### config.mk
export PLATFORM = ihp-sg13g2
export DESIGN_NAME = sr_ff_bank
export DESIGN_NICKNAME = d
export VERILOG_FILES = /design/src/rtl/sr_ff_bank.sv
export SDC_FILE = /design/constraint.sdc
export NUM_CORES = 1
export LEC_CHECK = 0
export BUFFER_PORTS_ARGS = -buffer_cell sg13g2_buf_2
export CAP_MARGIN = 20
export CORE_UTILIZATION = 48
export CTS_CLUSTER_DIAMETER = 60
export DETAILED_ROUTE_END_ITERATION = 8
export PLACE_DENSITY = 0.77
export SLEW_MARGIN = 30
export SYNTH_ARGS = -nofsm -noshare
export SYNTH_HDL_FRONTEND = slang
export SYNTH_SLANG_ARGS = --single-unit
### constraint.sdc
create_clock -name clk -period 1.2 [get_ports clk]
set_input_delay 0 -clock clk [delete_from_list [all_inputs] [get_ports clk]]
set_output_delay 0 -clock clk [all_outputs]
set_load 0.02 [all_outputs]
### src/rtl/sr_ff_bank.sv
// Bank of N independent edge-triggered SR flip-flops with configurable S=R=1 resolution,
// per-channel forbidden-input flags, a sticky error flag and a saturating event counter.
`timescale 1ns/1ps

module sr_ff_bank #(
  parameter int N     = 4,
  parameter int MODE  = 0,
  parameter int CNT_W = 8
) (
  input  logic             clk,
  input  logic             rst,
  input  logic             en,
  input  logic [N-1:0]     S,
  input  logic [N-1:0]     R,
  input  logic             clr_err,
  output logic [N-1:0]     Q,
  output logic [N-1:0]     Qn,
  output logic [N-1:0]     forbidden,
  output logic             err_sticky,
  output logic [CNT_W-1:0] forb_cnt
);

  logic [N-1:0]     both;
  logic [N-1:0]     q_reg;
  logic [N-1:0]     forbidden_reg;
  logic             err_reg;
  logic             err_next;
  logic [CNT_W-1:0] cnt_reg;
  logic [CNT_W-1:0] cnt_next;
  logic [CNT_W:0]   pop_cnt;
  logic [CNT_W:0]   cnt_sum;

  assign both = S & R;

  // One fully independent flip-flop per channel; nothing here depends on N.
  genvar gi;
  generate
    for (gi = 0; gi < N; gi++) begin : g_chan
      logic q_bit_reg;
      logic q_bit_next;

      always_comb begin
        q_bit_next = q_bit_reg;
        if (S[gi] && !R[gi]) begin
          q_bit_next = 1'b1;
        end else if (R[gi] && !S[gi]) begin
          q_bit_next = 1'b0;
        end else if (S[gi] && R[gi]) begin
          case (MODE)
            1:       q_bit_next = 1'b1;
            2:       q_bit_next = 1'b0;
            3:       q_bit_next = ~q_bit_reg;
            default: q_bit_next = q_bit_reg;
          endcase
        end
      end

      always_ff @(posedge clk or posedge rst) begin
        if (rst) begin
          q_bit_reg <= 1'b0;
        end else if (en) begin
          q_bit_reg <= q_bit_next;
        end
      end

      assign q_reg[gi] = q_bit_reg;
    end
  endgenerate

  // Count of channels with S=R=1 this cycle, kept one bit wider than the counter.
  always_comb begin
    pop_cnt = '0;
    for (int i = 0; i < N; i++) begin
      pop_cnt = pop_cnt + {{CNT_W{1'b0}}, both[i]};
    end
  end

  assign cnt_sum = {1'b0, cnt_reg} + pop_cnt;

  // clr_err restarts the tally from this cycle's events so none are dropped.
  always_comb begin
    cnt_next = cnt_reg;
    err_next = err_reg;
    if (en) begin
      if (clr_err) begin
        cnt_next = pop_cnt[CNT_W-1:0];
        err_next = |both;
      end else begin
        cnt_next = cnt_sum[CNT_W] ? {CNT_W{1'b1}} : cnt_sum[CNT_W-1:0];
        err_next = err_reg | (|both);
      end
    end else if (clr_err) begin
      cnt_next = '0;
      err_next = 1'b0;
    end
  end

  always_ff @(posedge clk or posedge rst) begin
    if (rst) begin
      forbidden_reg <= '0;
      cnt_reg       <= '0;
      err_reg       <= 1'b0;
    end else begin
      if (en) begin
        forbidden_reg <= both;
      end
      cnt_reg <= cnt_next;
      err_reg <= err_next;
    end
  end

  assign Q          = q_reg;
  assign Qn         = ~q_reg;
  assign forbidden  = forbidden_reg;
  assign err_sticky = err_reg;
  assign forb_cnt   = cnt_reg;

endmodule

==> results of run 1 <==
routing by layer:
layer / part of all wire (%) / wire length, µm / GRT usage [%]
Metal5: 0 / 0 / 0
Metal3: 44 / 1870 / 9.86
Metal2: 51 / 2160 / 16.5
Metal4: 5.3 / 224 / 0.206
Yosys cell counts:
cell and instances:
sg13g2_and2_1 2, sg13g2_nor2b_1 1, sg13g2_nor2_1 9, sg13g2_nor3_2 1, sg13g2_inv_1 13, sg13g2_dfrbpq_1 17
sg13g2_buf_1 7, sg13g2_xor2_1 1, sg13g2_a21oi_2 1, sg13g2_buf_8 1, sg13g2_a221oi_1 3, sg13g2_nand4_1 5
sg13g2_a22oi_1 5, sg13g2_a21o_1 6, sg13g2_a21oi_1 11, sg13g2_nor4_1 1, sg13g2_o21ai_1 18, sg13g2_nor3_1 6
sg13g2_nand2b_1 1, sg13g2_nand2_1 15, sg13g2_xnor2_1 2, sg13g2_and4_1 2, sg13g2_and3_1 3, sg13g2_nand3_1 6
worst register-to-register path, delay by kind of cell, from the launching register on:
family                 cells  stage delay (ns)
AO/OA/AOI/OAI              3             0.28
buffers and inverters      2             0.16
flip-flops                 1             0.21
AND/OR/NAND/NOR            3             0.36
logic make-up after synthesis:
family	after synthesis	synth area share, %
AO/OA/AOI/OAI	44	23.3
XOR/XNOR	3	2.24
buffers and inverters	21	7.48
flip-flops	17	42.9
AND/OR/NAND/NOR	52	24.1
repair_timing:
action	CTS	global route
pin swaps	0	0
hold buffers	2	1
resized for setup	2	1
setup buffers	0	1
endpoints found under the setup margin	1	5
endpoints found under the hold margin	6	1
final cells by class:
type	count	area share [%]
Inverter	13	3.19
Timing Repair Buffer	50	18.9
Sequential cell	17	35.0
Clock buffer	5	1.90
Clock inverter	3	0.683
Multi-Input combinational cell	99	40.3
stage by stage:
step                      setup WS (ns)  power (mW)  instance area, µm²
after detailed placement        0.00543        1.09                2270
final                            0.0636        1.31                2390
after CTS                        0.0275        1.31                2360
after floorplan                  0.0100       0.988                1950
after global placement           0.0442        1.08                2270
after global routing            0.00142        1.37                2390
report_power, final:
group	total, mW	internal (mW)	switching [mW]
combinational	0.265	0.0990	0.166
sequential	0.819	0.804	0.0145
clock	0.228	0.0904	0.137
total	1.31	0.994	0.318
final timing paths:
| path | start | end | slack [ns] | cells past startpoint |
|---|---|---|---|---|
| worst min-delay path | S[0] | g_chan[0].q_bit_reg | 0.01 | 2 |
| max in group asynchronous | rst | forbidden[0] | 0.85 | 3 |
| worst max-delay path | forb_cnt[1] | forb_cnt[6] | 0.06 | 8 |
| worst max register to register | forb_cnt[1] | forb_cnt[6] | 0.06 | 8 |
| worst min register to register | forbidden[3] | forbidden[3] | 0.29 | 2 |
| min in group asynchronous | rst | g_chan[2].q_bit_reg | 0.03 | 2 |
==> report_table.html, run 1 <==
<table>
<tr><th>Metric</th><th>Value</th></tr>
<tr><th colspan="2">Status</th></tr>
<tr><td>Status</td><td>completed</td></tr>
<tr><th colspan="2">Setup path</th></tr>
<tr><td>Kind of end point of the critical path</td><td>register</td></tr>
<tr><td>Data arrival, critical path</td><td>1.20 ns</td></tr>
<tr><td>Worst setup path category</td><td>reg2reg</td></tr>
<tr><td>Critical path required time</td><td>1.26 ns</td></tr>
<tr><td>Largest stage delay on the critical path</td><td>0.21 ns</td></tr>
<tr><td>Largest driver fanout on the critical path</td><td>8</td></tr>
<tr><td>Number of buffers and inverters on the critical path</td><td>2</td></tr>
<tr><td>Slowest-stage cell, CP</td><td>sg13g2_dfrbpq_2</td></tr>
<tr><td>Category of cells accounting for the largest share of critical-path delay</td><td>simple AND/OR/NAND/NOR gates</td></tr>
<tr><td>Critical path startpoint category</td><td>register</td></tr>
<tr><td>Ordered cell list for the critical path</td><td>inv_4, o21ai_1, a21oi_2, nor3_2, and3_2, buf_2, a21oi_1, nor3_1</td></tr>
<tr><th colspan="2">Final layout</th></tr>
<tr><td>Fraction of layout cells with a size suffix above 1</td><td>24.1%</td></tr>
<tr><td>Post-route non-filler standard cell count</td><td>187</td></tr>
<tr><td>Storage element area</td><td>836 µm²</td></tr>
<tr><td>Max reg flops</td><td>8</td></tr>
<tr><td>Area of the multi-input gates</td><td>963 µm²</td></tr>
<tr><td>FILL cells</td><td>207</td></tr>
<tr><td>Antenna diode count</td><td>0</td></tr>
<tr><td>Commonest cells after routing, fill and taps aside</td><td>sg13g2_buf_2 (39), sg13g2_o21ai_1 (18), sg13g2_inv_1 (15), sg13g2_nand2_1 (15), sg13g2_dfrbpq_1 (15)</td></tr>
<tr><td>Most common library cell in the layout ignoring fill and taps</td><td>sg13g2_buf_2</td></tr>
<tr><td>Area growth from synthesis to layout</td><td>23.1%</td></tr>
<tr><td>Layout net count</td><td>198</td></tr>
<tr><td>Final core utilization</td><td>62.8%</td></tr>
<tr><th colspan="2">Clocking</th></tr>
<tr><td>Post-CTS clock slew at the launch and capture registers of the worst setup and hold paths</td><td>0.06 ns</td></tr>
<tr><td>Latest clock arrival within the worst-skew pair</td><td>0.19 ns</td></tr>
<tr><td>Max Root-Sink Buffers</td><td>2</td></tr>
<tr><td>CTS H-tree lvls</td><td>2</td></tr>
<tr><td>Clock tree from TritonCTS</td><td>done</td></tr>
<tr><td>Root Buffer</td><td>sg13g2_buf_2</td></tr>
<tr><td>Number of buffers created by CTS</td><td>5</td></tr>
<tr><td>Count of clock tree sinks</td><td>17</td></tr>
<tr><th colspan="2">Die</th></tr>
<tr><td>Width of the chip</td><td>98.6 µm</td></tr>
<tr><td>Area enclosed by the die boundary</td><td>9720 µm²</td></tr>
<tr><td>Count of pins on the block boundary</td><td>33</td></tr>
<tr><td>Core Area</td><td>3800 µm²</td></tr>
<tr><td>N_taps</td><td>0</td></tr>
<tr><td>Vertical extent of the die</td><td>98.6 µm</td></tr>
<tr><td>Num rows</td><td>16</td></tr>
<tr><td>Starting density of the core</td><td>51.0%</td></tr>
<tr><th colspan="2">Power</th></tr>
<tr><td>Standby leakage power</td><td>101 nW</td></tr>
<tr><td>IR drop worst, VDD</td><td>2.64 mV</td></tr>
<tr><td>P per Cell Area</td><td>549 nW/µm²</td></tr>
<tr><th colspan="2">Timing</th></tr>
<tr><td>FMAX</td><td>880 MHz</td></tr>
<tr><td>Relative max-transition margin</td><td>89.9%</td></tr>
<tr><td>Tightest hold margin</td><td>0.00992 ns</td></tr>
<tr><td>Share of the clock period used by the worst path</td><td>94.7%</td></tr>
<tr><td>Min Tclk post-route</td><td>1.14 ns</td></tr>
<tr><td>Max-fanout violation count</td><td>0</td></tr>
<tr><td>Final Slew Violations</td><td>0</td></tr>
<tr><td>RSZ-0062 raised after global routing</td><td>no</td></tr>
<tr><td>Tightest Pin Transition</td><td>0.253 ns</td></tr>
<tr><td>Number of endpoints failing setup at the final stage</td><td>0</td></tr>
<tr><td>Total count of hold-check failures in the final report</td><td>0</td></tr>
<tr><td>Max Clock Skew</td><td>0.00807 ns</td></tr>
<tr><td>Setup Total Neg Slack</td><td>0 ns</td></tr>
<tr><th colspan="2">Detailed routing</th></tr>
<tr><td>DRT antenna net count</td><td>0</td></tr>
<tr><td>Routed length per instance</td><td>22.8 µm</td></tr>
<tr><td>Residual DRC</td><td>0</td></tr>
<tr><td>Drt pass-1 iters</td><td>4</td></tr>
<tr><td>1st-iter DRT viols</td><td>139</td></tr>
<tr><td>Avg Vias per Cell</td><td>6.36</td></tr>
<tr><td>Aggregate routed wire length</td><td>4.26 mm</td></tr>
<tr><td>Count of vias placed by the detailed router</td><td>1189</td></tr>
<tr><th colspan="2">GRT</th></tr>
<tr><td>Maximum number of pins on one net before global-route repair</td><td>9</td></tr>
<tr><td>Global route total overflow</td><td>0</td></tr>
<tr><td>Antenna violations before repair</td><td>0</td></tr>
<tr><td>First-pass GRT wire length</td><td>6.78 mm</td></tr>
<tr><td>Total global routing track utilization</td><td>6.44%</td></tr>
<tr><td>Via count of the first global-routing pass</td><td>1111</td></tr>
<tr><th colspan="2">Placed design</th></tr>
<tr><td>Final weighted congestion of routability-driven global placement</td><td>0.481</td></tr>
<tr><td># placed instances</td><td>175</td></tr>
<tr><td>Number of buffers added on ports</td><td>32</td></tr>
<tr><td>HPWL reported at the end of detailed placement</td><td>3.27 mm</td></tr>
<tr><th colspan="2">Synthesis</th></tr>
<tr><td>Average cell area after synthesis</td><td>14.2 µm²</td></tr>
<tr><td>Synth unique cells</td><td>24</td></tr>
<tr><td>Dominant cell type by area after synthesis</td><td>sg13g2_dfrbpq_1</td></tr>
<tr><td>Synth top area share</td><td>42.9%</td></tr>
<tr><td>Sequential share of the synthesized area</td><td>42.9%</td></tr>
<tr><td>Net count after synthesis</td><td>149</td></tr>
<tr><td>Synthesized instance count</td><td>137</td></tr>
<tr><td>Number of warnings reported in the yosys synthesis log</td><td>1</td></tr>
<tr><td>Post-synthesis sequential element count</td><td>17</td></tr>
<tr><td>Mapped cell area</td><td>1940 µm²</td></tr>
<tr><td>Leading cell types by total area after synthesis</td><td>sg13g2_dfrbpq_1 (43%), sg13g2_o21ai_1 (8.4%), sg13g2_nand2_1 (5.6%)</td></tr>
<tr><th colspan="2">Worst hold path</th></tr>
<tr><td>Hold crit path type</td><td>in2reg</td></tr>
<tr><th colspan="2">Flow run</th></tr>
<tr><td># Max-Cap Violations</td><td>0</td></tr>
</table>
No activity file was read; power rests on OpenSTA's default activity.
==> run 2, diff against run 1 <==
CORE_UTILIZATION = 49   (was 48)
CTS_BUF_LIST = sg13g2_buf_8   (was default)
PLACE_DENSITY = 0.79   (was 0.77)
==> run 2 against run 1 <==
Against the previous run:
- die area is 1.3% lower
- clock-buffer cell count did not move
- design area grew 2.5%
- worst hold slack better by 0.0082 ns
- critical path depth is 1 higher
- register-to-register slack worse by 0.02 ns
- core utilization grew 2.1 points
- first-iteration DRC count shrank 63%
- non-clock buffer count grew 2
- clock power rose by 110%
- cell count increased by 1.1%
- clock skew down 0.0066 ns
==> report_table.html, run 2 (synthesis gave the netlist of run 1 again) <==
<table>
<tr><th>Metric</th><th>Value</th></tr>
<tr><th colspan="2">Detailed routing</th></tr>
<tr><td>Drt pass-1 iters</td><td>7</td></tr>
<tr><td>Aggregate routed wire length</td><td>4.20 mm</td></tr>
<tr><td>Residual DRC</td><td>0</td></tr>
<tr><td>Count of vias placed by the detailed router</td><td>1156</td></tr>
<tr><td>Avg Vias per Cell</td><td>6.12</td></tr>
<tr><td>1st-iter DRT viols</td><td>52</td></tr>
<tr><td>Routed length per instance</td><td>22.2 µm</td></tr>
<tr><td>DRT antenna net count</td><td>0</td></tr>
<tr><th colspan="2">Clocking</th></tr>
<tr><td>Cts hold-fix bufs</td><td>0</td></tr>
<tr><td>Post-CTS clock slew at the launch and capture registers of the worst setup and hold paths</td><td>0.02 ns</td></tr>
<tr><td>Count of clock tree sinks</td><td>17</td></tr>
<tr><td>Clock tree from TritonCTS</td><td>done</td></tr>
<tr><td>Root Buffer</td><td>sg13g2_buf_8</td></tr>
<tr><td>Max Root-Sink Buffers</td><td>2</td></tr>
<tr><td>Number of buffers created by CTS</td><td>5</td></tr>
<tr><td>Latest clock arrival within the worst-skew pair</td><td>0.14 ns</td></tr>
<tr><td>CTS H-tree lvls</td><td>2</td></tr>
<tr><th colspan="2">Worst hold path</th></tr>
<tr><td>Hold crit path type</td><td>in2reg</td></tr>
<tr><td>Worst hold stages</td><td>2</td></tr>
<tr><th colspan="2">Setup path</th></tr>
<tr><td>Kind of end point of the critical path</td><td>register</td></tr>
<tr><td>Register-to-register path setup slack</td><td>0.05 ns</td></tr>
<tr><td>Path depth of the worst reg2reg path</td><td>9</td></tr>
<tr><td>Critical path startpoint category</td><td>register</td></tr>
<tr><td>Worst setup path category</td><td>reg2reg</td></tr>
<tr><td>Data arrival, critical path</td><td>1.16 ns</td></tr>
<tr><td>Largest driver fanout on the critical path</td><td>8</td></tr>
<tr><td>Critical path required time</td><td>1.21 ns</td></tr>
<tr><th colspan="2">GRT</th></tr>
<tr><td>Metal4 track demand over resource in global routing</td><td>0%</td></tr>
<tr><td>Routing layer with the top usage in global route</td><td>Metal2</td></tr>
<tr><td>Metal2 Resource Use GR</td><td>15.7%</td></tr>
<tr><td>Antenna violations before repair</td><td>0</td></tr>
<tr><td>Maximum number of pins on one net before global-route repair</td><td>9</td></tr>
<tr><td>Via count of the first global-routing pass</td><td>1101</td></tr>
<tr><td>Total global routing track utilization</td><td>6.32%</td></tr>
<tr><td>Global route total overflow</td><td>0</td></tr>
<tr><td>Metal3 usage</td><td>10.3%</td></tr>
<tr><td>First-pass GRT wire length</td><td>6.42 mm</td></tr>
<tr><th colspan="2">Die</th></tr>
<tr><td>Vertical extent of the die</td><td>97.9 µm</td></tr>
<tr><td>Starting density of the core</td><td>51.4%</td></tr>
<tr><td>Num rows</td><td>16</td></tr>
<tr><td>Count of pins on the block boundary</td><td>33</td></tr>
<tr><td>Core Area</td><td>3770 µm²</td></tr>
<tr><td>Width of the chip</td><td>97.9 µm</td></tr>
<tr><td>Area enclosed by the die boundary</td><td>9590 µm²</td></tr>
<tr><td>N_taps</td><td>0</td></tr>
<tr><th colspan="2">Power</th></tr>
<tr><td>Total Power Consumption</td><td>1.56 mW</td></tr>
<tr><td>Standby leakage power</td><td>98.1 nW</td></tr>
<tr><td>P per Cell Area</td><td>638 nW/µm²</td></tr>
<tr><td>IR drop worst, VDD</td><td>7.27 mV</td></tr>
<tr><th colspan="2">Final layout</th></tr>
<tr><td>Antenna diode count</td><td>0</td></tr>
<tr><td>Max reg flops</td><td>8</td></tr>
<tr><td>FILL cells</td><td>190</td></tr>
<tr><td>Layout net count</td><td>200</td></tr>
<tr><td>Most common library cell in the layout ignoring fill and taps</td><td>sg13g2_buf_2</td></tr>
<tr><td>Commonest cells after routing, fill and taps aside</td><td>sg13g2_buf_2 (34), sg13g2_o21ai_1 (18), sg13g2_buf_1 (18)</td></tr>
<tr><td>Fraction of layout cells with a size suffix above 1</td><td>23.8%</td></tr>
<tr><td>Area growth from synthesis to layout</td><td>26.2%</td></tr>
<tr><td>Final core utilization</td><td>64.9%</td></tr>
<tr><th colspan="2">Timing</th></tr>
<tr><td>Tightest Pin Transition</td><td>0.237 ns</td></tr>
<tr><td>Worst Setup Slack, final</td><td>0.0467 ns</td></tr>
<tr><td>Number of endpoints failing setup at the final stage</td><td>0</td></tr>
<tr><td>Min Tclk post-route</td><td>1.15 ns</td></tr>
<tr><td>FMAX</td><td>867 MHz</td></tr>
<tr><td>Share of the clock period used by the worst path</td><td>96.1%</td></tr>
<tr><td>Max Clock Skew</td><td>0.00152 ns</td></tr>
<tr><td>Relative max-transition margin</td><td>90.5%</td></tr>
<tr><td>Max-fanout violation count</td><td>0</td></tr>
<tr><td>Total count of hold-check failures in the final report</td><td>0</td></tr>
<tr><td>Final Slew Violations</td><td>0</td></tr>
<tr><td>RSZ-0062 raised after global routing</td><td>yes</td></tr>
<tr><th colspan="2">Placed design</th></tr>
<tr><td>HPWL reported at the end of detailed placement</td><td>3.27 mm</td></tr>
<tr><td>Worst setup slack after placement</td><td>-0.00117 ns</td></tr>
<tr><td>Number of buffers added on ports</td><td>32</td></tr>
<tr><td>Final weighted congestion of routability-driven global placement</td><td>0.458</td></tr>
<tr><th colspan="2">Flow run</th></tr>
<tr><td># Max-Cap Violations</td><td>0</td></tr>
<tr><th colspan="2">Status</th></tr>
<tr><td>Status</td><td>completed</td></tr>
</table>
==> run 2: cell count changes in the layout (fill, tap and decap cells not counted), sizes merged <==
cell,delta
dlygate4sd3,-3
buf,+5
==> run 2: per-stage QoR <==
stage	setup TNS [ns]	std cells	hold WS [ns]	area, µm²
after detailed placement	-0.00117	177	0.161	2280
after global placement	0	177	0.160	2280
final	0	189	0.0181	2450
after floorplan	0	137	0.0815	1950
after global routing	-0.0396	189	0.0259	2450
after CTS	0	185	0.0120	2420
==> run 2: cell type report <==
type	instances	area [µm²]	share of cell area, %
flip-flops and latches	17	836	34.1
clock buffers	5	118	4.81
multi-input cells	99	963	39.3
repair buffers	52	439	17.9
clock inverters	3	16.3	0.667
inverters	13	76.2	3.11
==> run 2: per-layer routing <==
| metal | share of wire [%] | routed length (µm) |
|---|---|---|
| Metal5 | 0 | 0 |
| Metal4 | 5.0 | 210 |
| Metal3 | 44 | 1850 |
| Metal2 | 51 | 2140 |
==> run 2: timing repair <==
item	in CTS	in global routing
setup buffers	0	4
setup endpoints to repair	0	4
resized for setup	0	3
hold endpoints to repair	0	0
==> run 2: path summary, 6_finish.rpt <==
kind | start | end
max in group asynchronous | rst | g_chan[0].q_bit_reg
min | R[3] | g_chan[3].q_bit_reg
max reg2reg | forb_cnt[1] | forb_cnt[4]
min reg2reg | forbidden[3] | forbidden[3]
min in group asynchronous | rst | forb_cnt[2]
max | forb_cnt[1] | forb_cnt[4]
==> run 2: worst max-delay path, stage by stage, from the launching register on <==
cell and delay [ns]:
sg13g2_dfrbpq_2 0.19, sg13g2_inv_4 0.04, sg13g2_o21ai_1 0.11, sg13g2_a21oi_2 0.08, sg13g2_nor3_2 0.10, sg13g2_and3_2 0.19
sg13g2_buf_1 0.09, sg13g2_buf_1 0.07, sg13g2_a21oi_1 0.06, sg13g2_nor3_1 0.08
==> run 2: where the power goes <==
part	internal [mW]	switching, mW
combinational	0.0959	0.163
sequential	0.811	0.0156
clock	0.314	0.163
total	1.22	0.341
==> run 3, diff against run 2 <==
PLACE_DENSITY = default   (was 0.79)
PLACE_DENSITY_LB_ADDON = 0.15   (was default)
==> run 3 against run 2 <==
Against the previous run:
- global-route usage up 0.20 points
- register-to-register slack about the same
- combinational power down 2%
- largest power group unchanged
- critical path depth down 1
- via count down 0.87%
- sequential power about the same
- first-iteration DRC count up 19%
==> report_table.html, run 3 (synthesis gave the netlist of run 1 again) <==
<table>
<tr><th>Metric</th><th>Value</th></tr>
<tr><th colspan="2">Status</th></tr>
<tr><td>Status</td><td>completed</td></tr>
<tr><th colspan="2">Detailed routing</th></tr>
<tr><td>Metal4 WL post-DR</td><td>163 µm</td></tr>
<tr><td>Routed length per instance</td><td>22.1 µm</td></tr>
<tr><td>Count of vias placed by the detailed router</td><td>1146</td></tr>
<tr><td>Metal2 wire length</td><td>2.18 mm</td></tr>
<tr><td>1st-iter DRT viols</td><td>62</td></tr>
<tr><td>DRT antenna net count</td><td>0</td></tr>
<tr><td>Aggregate routed wire length</td><td>4.12 mm</td></tr>
<tr><td>Avg Vias per Cell</td><td>6.16</td></tr>
<tr><td>Drt pass-1 iters</td><td>4</td></tr>
<tr><td>Detail Route Metal3 WL</td><td>1.77 mm</td></tr>
<tr><td>Residual DRC</td><td>0</td></tr>
<tr><th colspan="2">Power</th></tr>
<tr><td>P per Cell Area</td><td>641 nW/µm²</td></tr>
<tr><td>Internal power</td><td>1.22 mW</td></tr>
<tr><td>Total Power Consumption</td><td>1.56 mW</td></tr>
<tr><td>Standby leakage power</td><td>96.0 nW</td></tr>
<tr><td>Flop pwr share</td><td>52.9%</td></tr>
<tr><td>Switching share of power</td><td>21.9%</td></tr>
<tr><td>IR drop worst, VDD</td><td>5.62 mV</td></tr>
<tr><td>P_sw</td><td>342 µW</td></tr>
<tr><td>Fraction of power consumed by the clock network</td><td>30.8%</td></tr>
<tr><td>Combinational share of power</td><td>16.3%</td></tr>
<tr><th colspan="2">Die</th></tr>
<tr><td>Starting density of the core</td><td>51.4%</td></tr>
<tr><td>Area enclosed by the die boundary</td><td>9590 µm²</td></tr>
<tr><td>N_taps</td><td>0</td></tr>
<tr><td>Num rows</td><td>16</td></tr>
<tr><td>Core Area</td><td>3770 µm²</td></tr>
<tr><td>Count of pins on the block boundary</td><td>33</td></tr>
<tr><td>Vertical extent of the die</td><td>97.9 µm</td></tr>
<tr><td>Width of the chip</td><td>97.9 µm</td></tr>
<tr><th colspan="2">GRT</th></tr>
<tr><td>Global route total overflow</td><td>0</td></tr>
<tr><td>Maximum number of pins on one net before global-route repair</td><td>9</td></tr>
<tr><td>Total global routing track utilization</td><td>6.53%</td></tr>
<tr><td>Antenna violations before repair</td><td>0</td></tr>
<tr><td>Via count of the first global-routing pass</td><td>1156</td></tr>
<tr><td>First-pass GRT wire length</td><td>6.75 mm</td></tr>
<tr><th colspan="2">Clocking</th></tr>
<tr><td>Clock tree from TritonCTS</td><td>done</td></tr>
<tr><td>CTS H-tree lvls</td><td>2</td></tr>
<tr><td>Count of clock tree sinks</td><td>17</td></tr>
<tr><td>Cts hold-fix bufs</td><td>0</td></tr>
<tr><td>Post-CTS clock slew at the launch and capture registers of the worst setup and hold paths</td><td>0.03 ns</td></tr>
<tr><td>Root Buffer</td><td>sg13g2_buf_8</td></tr>
<tr><td>Max Root-Sink Buffers</td><td>2</td></tr>
<tr><td>Latest clock arrival within the worst-skew pair</td><td>0.14 ns</td></tr>
<tr><td>Number of buffers created by CTS</td><td>5</td></tr>
<tr><th colspan="2">Timing</th></tr>
<tr><td>Final Slew Violations</td><td>0</td></tr>
<tr><td>Tightest Pin Transition</td><td>0.236 ns</td></tr>
<tr><td>Max-fanout violation count</td><td>0</td></tr>
<tr><td>Worst Setup Slack, final</td><td>0.0440 ns</td></tr>
<tr><td>Relative max-transition margin</td><td>90.6%</td></tr>
<tr><td>FMAX</td><td>865 MHz</td></tr>
<tr><td>Number of endpoints failing setup at the final stage</td><td>0</td></tr>
<tr><td>Min Tclk post-route</td><td>1.16 ns</td></tr>
<tr><td>Max Clock Skew</td><td>0.00421 ns</td></tr>
<tr><td>Total count of hold-check failures in the final report</td><td>0</td></tr>
<tr><td>RSZ-0062 raised after global routing</td><td>yes</td></tr>
<tr><td>Setup Total Neg Slack</td><td>0 ns</td></tr>
<tr><td>Share of the clock period used by the worst path</td><td>96.3%</td></tr>
<tr><th colspan="2">Placed design</th></tr>
<tr><td>Worst setup slack after placement</td><td>0.0172 ns</td></tr>
<tr><td>Placed cell area</td><td>2280 µm²</td></tr>
<tr><td>Number of buffers added on ports</td><td>32</td></tr>
<tr><td>Final weighted congestion of routability-driven global placement</td><td>0.490</td></tr>
<tr><td>HPWL reported at the end of detailed placement</td><td>3.26 mm</td></tr>
<tr><th colspan="2">Setup path</th></tr>
<tr><td>Critical path startpoint category</td><td>register</td></tr>
<tr><td>Ordered cell list for the critical path</td><td>inv_4, o21ai_1, a21oi_2, nor3_2, and3_2, buf_1, and4_1, nor3_2</td></tr>
<tr><td>Launch point of the worst reg-to-reg path</td><td>forb_cnt[1]</td></tr>
<tr><td>Worst setup path category</td><td>reg2reg</td></tr>
<tr><td>Data arrival, critical path</td><td>1.17 ns</td></tr>
<tr><td>Path depth of the worst reg2reg path</td><td>8</td></tr>
<tr><td>Register-to-register path setup slack</td><td>0.04 ns</td></tr>
<tr><td>Reg2Reg Capture Point</td><td>forb_cnt[4]</td></tr>
<tr><td>Largest stage delay on the critical path</td><td>0.20 ns</td></tr>
<tr><td>Largest driver fanout on the critical path</td><td>8</td></tr>
<tr><td>Kind of end point of the critical path</td><td>register</td></tr>
<tr><td>Critical path required time</td><td>1.21 ns</td></tr>
<tr><td>Slowest-stage cell, CP</td><td>sg13g2_dfrbpq_2</td></tr>
<tr><td>Most frequent CP cell</td><td>sg13g2_nor3_2</td></tr>
<tr><th colspan="2">Final layout</th></tr>
<tr><td>Layout net count</td><td>197</td></tr>
<tr><td>Fraction of layout cells with a size suffix above 1</td><td>25.3%</td></tr>
<tr><td>FILL cells</td><td>206</td></tr>
<tr><td>Area growth from synthesis to layout</td><td>25.5%</td></tr>
<tr><td>Antenna diode count</td><td>0</td></tr>
<tr><td>Non-Filler Cell Area, Final</td><td>2440 µm²</td></tr>
<tr><td>Commonest cells after routing, fill and taps aside</td><td>sg13g2_buf_2 (35), sg13g2_o21ai_1 (18), sg13g2_inv_1 (15), sg13g2_nand2_1 (15), sg13g2_dfrbpq_1 (15)</td></tr>
<tr><td>Most common library cell in the layout ignoring fill and taps</td><td>sg13g2_buf_2</td></tr>
<tr><td>Max reg flops</td><td>8</td></tr>
<tr><td>Final core utilization</td><td>64.6%</td></tr>
<tr><th colspan="2">Worst hold path</th></tr>
<tr><td>Worst hold path endpoint</td><td>g_chan[3].q_bit_reg</td></tr>
<tr><td>Hold path start</td><td>R[3]</td></tr>
<tr><td>Hold crit path type</td><td>in2reg</td></tr>
<tr><td>Worst hold stages</td><td>2</td></tr>
<tr><th colspan="2">Flow run</th></tr>
<tr><td># Max-Cap Violations</td><td>0</td></tr>
</table>
run 3: cell count changes in the layout (fill, tap and decap cells not counted):
cell / previous run / this run
sg13g2_nor3_1: 6 / 5
sg13g2_buf_1: 18 / 14
sg13g2_nor3_2: 1 / 2
sg13g2_buf_2: 34 / 35
run 3: worst max-delay path by stage:
stage / startpoint / end / cells past startpoint
floorplan: forb_cnt[1] / forb_cnt[5] / 8
finish: forb_cnt[1] / forb_cnt[4] / 8
CTS: forb_cnt[1] / forb_cnt[4] / 8
detailed placement: S[3] / forb_cnt[4] / 9
global placement: S[3] / forb_cnt[1] / 9
global route: forb_cnt[1] / forb_cnt[4] / 8
run 3: final cells by class:
class | instances | area, µm² | area share, %
multi-input cells | 99 | 971 | 39.8
repair buffers | 49 | 419 | 17.2
flip-flops and latches | 17 | 836 | 34.3
clock inverters | 3 | 16.3 | 0.670
clock buffers | 5 | 118 | 4.84
inverters | 13 | 76.2 | 3.13
run 3: critical path, delay by kind of cell, from the launching register on:
kind	cells	cell delay, ns
DFF	1	0.20
and+or+nand+nor	4	0.51
AOI/OAI and AO/OA	2	0.20
buffers and inverters	2	0.13
run 3: timing repair:
action                     4_1_cts  5_1_grt
gates resized for setup          0        5
hold endpoints to repair         0        0
setup buffers                    0        2
setup endpoints to repair        0        4
run 3: per-layer routing:
metal	vias up	part of all wire, %	track usage, %
Metal4	0	4.0	0.314
Metal3	33	43	10.2
Metal1	593	-	-
Metal5	-	0	0
Metal2	520	53	16.4
run 3: per-stage QoR:
stage,std cells,hold slack [ns]
floorplan,137,0.0815
global placement,176,0.165
detailed placement,176,0.163
CTS,184,0.0164
global route,186,0.0283
finish,186,0.0212
run 3: power groups by stage:
stage	Clock (mW)	Sequential [mW]	Combinational [mW]
after floorplan	0	0.850	0.137
after global routing	0.519	0.829	0.285
after CTS	0.490	0.826	0.256
final	0.481	0.826	0.255
after global placement	0	0.830	0.249
after detailed placement	0	0.831	0.256
